==> config.mk <==
export PLATFORM = asap7
export DESIGN_NAME = seg7_display_arbiter
export DESIGN_NICKNAME = d
export VERILOG_FILES = /design/src/rtl/seg7_display_arbiter.sv
export SDC_FILE = /design/constraint.sdc
export NUM_CORES = 1
export LEC_CHECK = 0
export BUFFER_PORTS_ARGS = -buffer_cell BUFx2_ASAP7_75t_R
export CAP_MARGIN = 20
export CORE_AREA = 2 2 12.4 13.6
export CORNER = WC
export DETAILED_ROUTE_END_ITERATION = 8
export DIE_AREA = 0 0 14.4 15.6
export GPL_ROUTABILITY_DRIVEN = 1
export GPL_TIMING_DRIVEN = 1
export PLACE_DENSITY_LB_ADDON = 0.05
export REMOVE_ABC_BUFFERS = 1
export SLEW_MARGIN = 10
export SYNTH_ARGS = -nofsm -noshare
export SYNTH_HDL_FRONTEND = slang
export SYNTH_SLANG_ARGS = --single-unit
export TNS_END_PERCENT = 10
==> constraint.sdc <==
# times in ps, capacitances in fF
create_clock -name clk_sys -period 400 [get_ports clk_sys]
set_clock_uncertainty 15 [all_clocks]
set_input_delay 40 -clock clk_sys [delete_from_list [all_inputs] [get_ports clk_sys]]
set_output_delay 40 -clock clk_sys [all_outputs]
set_load 2 [all_outputs]
==> src/rtl/seg7_display_arbiter.sv <==
// Shares the 4-digit seven-segment buffer between two requesters (A: CPU, B: mouse)
// with req/ack handshake, round-robin tie-break and minimum hold, and scans digits out.
module seg7_display_arbiter #(
  parameter int SCAN_DIV   = 250000,
  parameter int HOLD_TICKS = 200
) (
  input  logic        clk_sys,
  input  logic        rst,
  input  logic        req_a,
  input  logic [15:0] data_a,
  input  logic [3:0]  dots_a,
  output logic        ack_a,
  input  logic        req_b,
  input  logic [15:0] data_b,
  input  logic [3:0]  dots_b,
  output logic        ack_b,
  output logic        owner,
  output logic        scan_tick,
  output logic [1:0]  seg_select,
  output logic [3:0]  bin,
  output logic        dot
);
  localparam int NUM_DIGITS = 4;
  localparam int SW = (SCAN_DIV > 1) ? $clog2(SCAN_DIV) : 1;
  localparam int HW = (HOLD_TICKS > 1) ? $clog2(HOLD_TICKS) : 1;
  localparam logic [SW-1:0] SCAN_LAST = SW'(SCAN_DIV - 1);
  localparam logic [HW-1:0] HOLD_LAST = HW'(HOLD_TICKS - 1);

  typedef struct packed {
    logic        req;
    logic [15:0] data;
    logic [3:0]  dots;
  } disp_req_t;

  typedef enum logic {IDLE, HOLD} state_t;

  disp_req_t rq_a, rq_b;
  assign rq_a = '{req: req_a, data: data_a, dots: dots_a};
  assign rq_b = '{req: req_b, data: data_b, dots: dots_b};

  state_t        state_q, state_d;
  logic [HW-1:0] hold_q, hold_d;
  logic          last_grant_q;   // 0 = A, 1 = B
  logic          elig_a, elig_b, grant_a, grant_b, ld;
  logic [SW-1:0] scan_cnt;

  logic [NUM_DIGITS-1:0][3:0] ld_nib;
  logic [NUM_DIGITS-1:0]      ld_dots;
  logic [NUM_DIGITS-1:0][3:0] buf_nib;
  logic [NUM_DIGITS-1:0]      buf_dp;

  // A requester's level is masked while its ack is out, so the still-high req is not re-granted.
  always_comb begin
    state_d = state_q;
    hold_d  = hold_q;
    grant_a = 1'b0;
    grant_b = 1'b0;
    elig_a  = rq_a.req & ~ack_a;
    elig_b  = rq_b.req & ~ack_b;
    case (state_q)
      IDLE: begin
        grant_a = elig_a & (~elig_b | last_grant_q);
        grant_b = elig_b & (~elig_a | ~last_grant_q);
        if (grant_a | grant_b) begin
          state_d = HOLD;
          hold_d  = HOLD_LAST;
        end
      end
      HOLD: begin
        grant_a = elig_a & ~owner;
        grant_b = elig_b & owner;
        if (scan_tick) begin
          if (hold_q == '0) state_d = IDLE;
          else              hold_d  = hold_q - HW'(1);
        end
      end
    endcase
  end

  assign ld      = grant_a | grant_b;
  assign ld_nib  = grant_b ? rq_b.data : rq_a.data;
  assign ld_dots = grant_b ? rq_b.dots : rq_a.dots;

  always_ff @(posedge clk_sys) begin
    if (rst) begin
      state_q      <= IDLE;
      hold_q       <= '0;
      last_grant_q <= 1'b1;
      owner        <= 1'b0;
      ack_a        <= 1'b0;
      ack_b        <= 1'b0;
    end else begin
      state_q <= state_d;
      hold_q  <= hold_d;
      ack_a   <= grant_a;
      ack_b   <= grant_b;
      if (ld) begin
        owner        <= grant_b;
        last_grant_q <= grant_b;
      end
    end
  end

  for (genvar d = 0; d < NUM_DIGITS; d++) begin : g_digit
    always_ff @(posedge clk_sys) begin
      if (rst) begin
        buf_nib[d] <= '0;
        buf_dp[d]  <= 1'b0;
      end else if (ld) begin
        buf_nib[d] <= ld_nib[d];
        buf_dp[d]  <= ld_dots[d];
      end
    end
  end

  // bin/dot lag seg_select by one cycle; the decoder tolerates the one-cycle ghost.
  always_ff @(posedge clk_sys) begin
    if (rst) begin
      scan_cnt   <= '0;
      scan_tick  <= 1'b0;
      seg_select <= '0;
      bin        <= '0;
      dot        <= 1'b0;
    end else begin
      scan_tick <= (scan_cnt == SCAN_LAST);
      scan_cnt  <= (scan_cnt == SCAN_LAST) ? '0 : scan_cnt + SW'(1);
      if (scan_tick) seg_select <= seg_select + 2'd1;
      bin <= buf_nib[seg_select];
      dot <= buf_dp[seg_select];
    end
  end

endmodule

Word level (Yosys, flattened, before mapping). Index checks and enable logic that the tools add are counted.

Word-level logic and storage cells: 63. Input port bits: 44. Output and inout bits: 11. Flip-flop bits (word level): 59.

Bitwise gates (word level): 17. Add/subtract/negate cells: 3. Equal/unequal tests: 4. Mux-type cells: 16. Reductions and logical operators: 3. $lt $le $gt $ge: 1.

Operators with widths (number): $mux W8 (3); $add A18 B1 Y18 const B (1); $eq A18 B18 Y1 const B (1); $mux W16 (1); $pmux W8 S2 (1); $bmux W4 S2 (1); $logic_not A8 Y1 (1); $mux W4 (2); $sub A8 B1 Y8 const B (1); $not A1 Y1 (7); $and A1 B1 Y1 (6); $ne A2 B2 Y1 const B (3); $pmux W1 S2 (3); $mux W1 (4); $or A1 B1 Y1 (4); $lt A2 B3 Y1 const B (1); $reduce_and A3 Y1 (1); $add A2 B1 Y2 const B (1); $bmux W1 S2 (1); $reduce_or A2 Y1 (1).

Depth between registers and ports, before layout. Gate-level depths: netlist of run 1.

Depth after elaboration: 8. Depth in mapped cells: 7. Mapped depth without buffers: 5.

Worst setup path after synthesis of run 1. No wires, ideal clock.

Path type: flip-flop to flip-flop. Start point: reg scan_cnt[0]. End point: reg scan_cnt[16]. Arrival time: 397.0 ps. Setup slack: -41.2 ps. Clock period less this slack: 441.2 ps. Library setup time: 29.1 ps. Stages on the path, launching flop included: 7. Buffers on the path: 1. Data required time: 355.9 ps. Path through: DFFHQNx1 OR4x1 BUFx6f OR4x2 OR4x1 NAND2x1 AND3x2.

Cells in the longest elaborated chain, start to end: 2. Elaborated cells between the ends (all ways): 3. Classes of those cells: add/sub: 1; eq/ne: 1; reduce/logical: 1.

Ends and longest elaborated chain: start: declaration (RTL line 45) `logic [SW-1:0] scan_cnt;`; start signal: assignment (RTL line 126) `scan_cnt <= (scan_cnt == SCAN_LAST) ? '0 : scan_cnt + SW'(1);`; branches (longest 2 deep; another with $add A18 B1 Y18).

Several ways; the timed one is not identified. A chain may end at the register's enable or synchronous reset.

Worst setup path in the final report of run 1.
Start point: reg scan_cnt[3]. End point: reg scan_cnt[12].

The elaborated chain is that of the path after synthesis.

==> results of run 1 <==
==> kinds of logic after synthesis <==
kind of cell    Yosys count  share of synthesized area (%)
compound gates           81                           20.1
flops                    59                           39.4
xor+xnor                  5                           1.84
simple gates            135                           28.0
buf+inv                  76                           10.7
==> repair_timing <==
item | CTS | global route
endpoints found under the hold margin | 8 | 1
hold buffers | 1 | 1
setup buffers | 0 | 1
gates resized for setup | 0 | 0
endpoints found under the setup margin | 0 | 3
==> cells in the final DEF, fill, tap and decap left out, types with 3 or more instances in the layout <==
cell / Yosys / final
BUFx4: 0 / 9
OA21x2: 9 / 9
OA211x2: 33 / 33
OR3x1: 15 / 15
BUFx3: 1 / 4
DFFHQNx1: 59 / 59
INVx1: 35 / 35
AND3x1: 40 / 40
BUFx2: 38 / 91
XOR2x2: 4 / 4
OAI21x1: 7 / 7
NAND2x1: 46 / 46
BUFx6f: 2 / 3
OR4x1: 4 / 4
AND2x2: 9 / 9
INVx3: 0 / 3
AND4x1: 5 / 5
NOR2x1: 6 / 6
AOI211x1: 4 / 4
AO21x1: 27 / 27
==> cell usage after synthesis (all sizes together) <==
master | instances | area share, %
NOR3 | 1 | 0.37
AND3 | 41 | 8.2
BUF | 41 | 7.2
OR4 | 5 | 1.2
OR2 | 4 | 0.93
NOR2 | 6 | 1.2
AND2 | 10 | 2.1
OA21 | 9 | 2.1
AND5 | 1 | 0.27
AO21 | 27 | 5.4
DFFHQN | 59 | 39
AOI211 | 4 | 1.6
OAI21 | 7 | 1.9
OA211 | 33 | 8.8
NAND2 | 46 | 9.2
AND4 | 6 | 1.4
XNOR2 | 1 | 0.37
INV | 35 | 3.5
AOI21 | 1 | 0.27
XOR2 | 4 | 1.5
OR3 | 15 | 3.0
==> metal layers <==
metal | vias up | wire length (um) | track usage (%)
M1 | 1331 | - | -
M5 | 0 | 51 | 2.39
M4 | 46 | 45 | 1.35
M7 | - | 0 | 0
M6 | 0 | 0 | 0
M3 | 137 | 405 | 9.17
M2 | 1620 | 371 | 10.2
==> layout make-up <==
type                    instances  area share [%]
clock inverters                 3           0.419
multi-input cells             221            41.8
repair buffers                 98            14.3
clock buffers                  13            2.91
well taps                      84            4.69
flip-flops and latches         59            33.0
inverters                      35            2.93
==> worst max-delay path by stage <==
| stage | from | to | slack [ps] | depth (start not counted) |
|---|---|---|---|---|
| floorplan | state_q | buf_dp[0] | -169 | 5 |
| global placement | scan_cnt[3] | scan_cnt[16] | 7 | 5 |
| detailed placement | scan_cnt[3] | scan_cnt[16] | 5 | 5 |
| CTS | scan_cnt[3] | scan_cnt[12] | 4 | 6 |
| global route | scan_cnt[2] | scan_cnt[16] | -5 | 5 |
| finish | scan_cnt[3] | scan_cnt[12] | 6 | 6 |
==> worst max-delay path, stage by stage, from the launching register on <==
cell and delay, ps:
DFFHQNx1 83, OR4x1 70, BUFx3 40, OR3x1 53, OR3x1 56, NAND2x1 19
AND3x1 36
==> sequential cells by signal (all words and copies together) (netlist names) <==
signal and flops:
bin 4, last_grant_q 1, owner 1, scan_tick 1
ack_b 1, buf_nib 16, ack_a 1, scan_cnt 18
buf_dp 4, state_q 1, dot 1, seg_select 2
hold_q 8
==> through the flow <==
step / area, um^2 / setup WS [ps] / cells / hold WS (ps)
finish: 52.2 / 6.25 / 513 / 10.2
global route: 52.2 / -4.93 / 513 / 4.29
CTS: 52.0 / 4.24 / 511 / 0.0358
detailed placement: 50.2 / 4.79 / 494 / 76.0
global placement: 50.2 / 6.66 / 494 / 76.7
floorplan: 40.5 / -169 / 315 / 16.3
==> power groups by stage <==
stage | sequential (mW) | clock (mW) | combinational (mW)
detailed placement | 0.162 | 0 | 0.0660
floorplan | 0.163 | 0 | 0.0466
global route | 0.157 | 0.114 | 0.0702
global placement | 0.162 | 0 | 0.0660
CTS | 0.157 | 0.109 | 0.0666
finish | 0.157 | 0.106 | 0.0661
==> results.json, run 1 <==
{
  "finalCritPeriodShare_pct": 98.4,
  "multi_input_area_um2": 21.8,
  "grt_pass1_wl_um": 1390,
  "cts_buffers": 9,
  "fin_util_pct": 44.6,
  "crit_fanout": 7,
  "grt_use_total_pct": 4.74,
  "synth_cells": 356,
  "gp_congestion": 0.535,
  "finalHoldViolations": 0,
  "min_path_type": "in2reg",
  "slew_headroom_pct": 59.6,
  "drive_gt1_share_pct": 41.5,
  "synth_cell_type_count": 28,
  "avgSynthCellArea_um2": 0.123,
  "start_util_pct": 37.3,
  "drc_errors": 0,
  "die_w_um": 14.4,
  "clockBufferDepth": 2,
  "via_per_inst": 6.11,
  "grt_pass1_vias": 2962,
  "ys_ff_latch": 59,
  "internal-power_uw": 242,
  "fin_tns_setup_ps": 0,
  "h-tree-depth": 3,
  "switching_share_pct": 26.3,
  "setup_violations": 0,
  "ant_nets": 0,
  "holdPathEnd": "buf_nib[2]",
  "whs_path_depth": 3,
  "max_cap_viol_count": 0,
  "antenna_cells": 0,
  "die_h_um": 15.6,
  "port_buffers": 54,
  "core_um2": 117,
  "cts_tree": "done",
  "fill_cells": 622,
  "clk_pin_slew_ps": 33,
  "combPwrFrac_pct": 20.1,
  "yosysWarnings": 1,
  "clock_sinks": 59,
  "vias": 3134,
  "clk-insertion-delay-late_ps": 89,
  "worstHoldStart": "data_a[2]",
  "grt_max_degree": 28,
  "total_power_uw": 329,
  "p_per_area_nw_per_um2": 6300,
  "seq_power_share_pct": 47.7,
  "regToRegStartpoint": "scan_cnt[3]",
  "nNetsFinal": 468,
  "die_area_um2": 225,
  "arrival_ps": 448,
  "num_rows": 42,
  "clockPowerShare_pct": 32.2,
  "layout_min_cycle_time_ps": 394,
  "syn_area_um2": 43.7,
  "endpoint_kind": "flop",
  "clock.fmax_ghz": 2.54,
  "ioPinCount": 55,
  "slew_viol_final": 0,
  "cp-start-kind": "flop",
  "r2r_end": "scan_cnt[12]",
  "required_ps": 454,
  "rsz0062_at_grt": "true",
  "root_buffer": "BUFx4",
  "status": "finished, final reports clean",
  "seq_area_frac_synth_pct": 39.4,
  "final-seq-area_um2": 17.2,
  "area_delta_synth_final_pct": 19.5,
  "criticalPathCategory": "reg2reg",
  "power_switching_uw": 86.6,
  "leakage_nw": 627,
  "first_pass_iters": 2,
  "drt_first_iter_violations": 40,
  "grt_overflow_total": 0,
  "wire_per_inst_um": 1.70,
  "tightest_slew_ps": 129,
  "r2r_cells": 6,
  "routed_wl_um": 874,
  "ir_drop_mv": 2.36,
  "r2r_setup_slack_ps": 6,
  "detailed_place_hpwl_um": 651
}
(Power assumes the default switching activity.)
==> run 2, diff against run 1 <==
--- a/config.mk
+++ b/config.mk
@@ -13,6 +13,7 @@
 export DIE_AREA = 0 0 14.4 15.6
 export GPL_ROUTABILITY_DRIVEN = 1
 export GPL_TIMING_DRIVEN = 1
+export MAX_ROUTING_LAYER = M5
 export PLACE_DENSITY_LB_ADDON = 0.05
 export REMOVE_ABC_BUFFERS = 1
 export SLEW_MARGIN = 10
==> run 2 against run 1 <==
Global-route usage up 1.4 points. Critical path depth shrank 1. Final cell count is 0.58% lower. Critical path type unchanged. Clock power about the same. Design area is 0.25% lower. Register-to-register slack about the same. Clock-buffer cell count is 2 higher. Total power increased by 0.35%. Combinational power hardly changed.
==> results.json, run 2 (synthesis results as in run 1) <==
{
  "cp_slowest_cell": "DFFHQNx1",
  "rsz0062_at_grt": "true",
  "cts_buffers": 9,
  "final-seq-area_um2": 17.2,
  "die_w_um": 14.4,
  "layout_min_cycle_time_ps": 395,
  "regMostFlops": "scan_cnt",
  "nNetsFinal": 466,
  "vias": 3103,
  "ir_drop_mv": 3.21,
  "grt_max_degree": 28,
  "crit_fanout": 5,
  "routed_wl_um": 867,
  "reg.largest.list": "scan_cnt: 18 flops, buf_nib: 16 flops, hold_q: 8 flops",
  "final_cell_mix": "BUFx2 (89), DFFHQNx1 (59), NAND2x1 (46)",
  "tightest_slew_ps": 130,
  "detailed_place_hpwl_um": 650,
  "multi_input_area_um2": 21.8,
  "fin_area_um2": 52.1,
  "root_buffer": "BUFx4",
  "whs_path_depth": 3,
  "r2r_cells": 5,
  "via_per_inst": 6.08,
  "num_rows": 42,
  "drive_gt1_share_pct": 41.1,
  "min_path_type": "in2reg",
  "dpl.cell_count": 494,
  "whs_ps": 1.84,
  "dp_slack_ps": 3.99,
  "largest_register_ffs": 18,
  "cp_cell_sequence": "OR4x1, OR4x2, OR4x1, NAND2x1, AND3x2",
  "clock.fmax_ghz": 2.53,
  "grt_overflow_total": 0,
  "drt_first_iter_violations": 47,
  "criticalPathCategory": "reg2reg",
  "area_delta_synth_final_pct": 19.2,
  "slew_headroom_pct": 59.4,
  "setup_violations": 0,
  "finalCritPeriodShare_pct": 98.7,
  "mostFrequentLayoutCell": "BUFx2",
  "total_power_uw": 330,
  "port_buffers": 54,
  "clock_sinks": 59,
  "clk_pin_slew_ps": 29,
  "fill_cells": 639,
  "required_ps": 455,
  "cp-start-kind": "flop",
  "max_cap_viol_count": 0,
  "r2r_end": "scan_cnt[16]",
  "cpMostUsedCell": "OR4x1",
  "finalHoldViolations": 0,
  "core_um2": 117,
  "die_h_um": 15.6,
  "fin_util_pct": 44.5,
  "ant_nets": 0,
  "grt_pass1_wl_um": 1380,
  "regToRegStartpoint": "scan_cnt[3]",
  "start_util_pct": 37.3,
  "die_area_um2": 225,
  "clk-insertion-delay-late_ps": 89,
  "critPathMaxStageDelay_ps": 83,
  "wire_per_inst_um": 1.70,
  "worst_slack_ps": 5.30,
  "cts_tree": "done",
  "cts_setup_buffers": 0,
  "r2r_setup_slack_ps": 5,
  "status": "finished, final reports clean",
  "gp_congestion": 0.582,
  "worstHoldStart": "rst",
  "drc_errors": 0,
  "layoutNonFillerInstCount": 510,
  "leakage_nw": 625,
  "h-tree-depth": 3,
  "ioPinCount": 55,
  "holdPathEnd": "hold_q[3]",
  "cts_resized": 0,
  "fin_tns_setup_ps": 0,
  "antenna_cells": 0,
  "first_pass_iters": 2,
  "endpoint_kind": "flop",
  "p_per_area_nw_per_um2": 6340,
  "grt_pass1_vias": 3003,
  "arrival_ps": 450,
  "slew_viol_final": 0,
  "grt_use_total_pct": 6.15,
  "clockBufferDepth": 2,
  "placed_cell_area_um2": 50.2
}
## run 2: worst max path at each step
stage                      from            to  slack, ps  cells past startpoint
floorplan               state_q     buf_dp[0]       -169                      5
global placement    scan_cnt[3]  scan_cnt[16]          7                      5
detailed placement  scan_cnt[3]  scan_cnt[16]          4                      5
CTS                 scan_cnt[3]  scan_cnt[16]          5                      5
global route        scan_cnt[2]  scan_cnt[16]         -5                      5
finish              scan_cnt[3]  scan_cnt[16]          5                      5
## run 2: final cells by class
class                      count  share of cell area, %
inverter                      35                   2.94
multi-input combinational    221                   41.9
timing repair buffer          96                   14.1
tap                           84                   4.71
clock buffer                  15                   3.36
sequential                    59                   33.1
## run 2: power breakdown
part / switching [mW] / leakage [nW] / internal [mW] / total [mW]
clock network: 0.0470 / 29.9 / 0.0603 / 0.107
logic: 0.0301 / 435 / 0.0353 / 0.0658
registers: 0.00609 / 160 / 0.151 / 0.157
total: 0.0832 / 625 / 0.246 / 0.330
## run 2: worst max-delay path, delay by kind of cell, from the launching register on
family	cells	cell delay (ps)
flip-flops	1	83
AND/OR/NAND/NOR	5	279
## run 2: repair_timing
item / in CTS / in global routing
setup endpoints to repair: 0 / 4
endpoints found under the hold margin: 8 / 0
hold buffers: 1 / 0
## run 2: layer usage
metal | up-vias | wire, um | global-route usage (%)
M1 | 1326 | - | -
M2 | 1608 | 361 | 10.2
M3 | 122 | 393 | 8.88
M4 | 47 | 49 | 1.45
M5 | 0 | 62 | 2.61
M6 | 0 | 0 | -
M7 | - | 0 | -
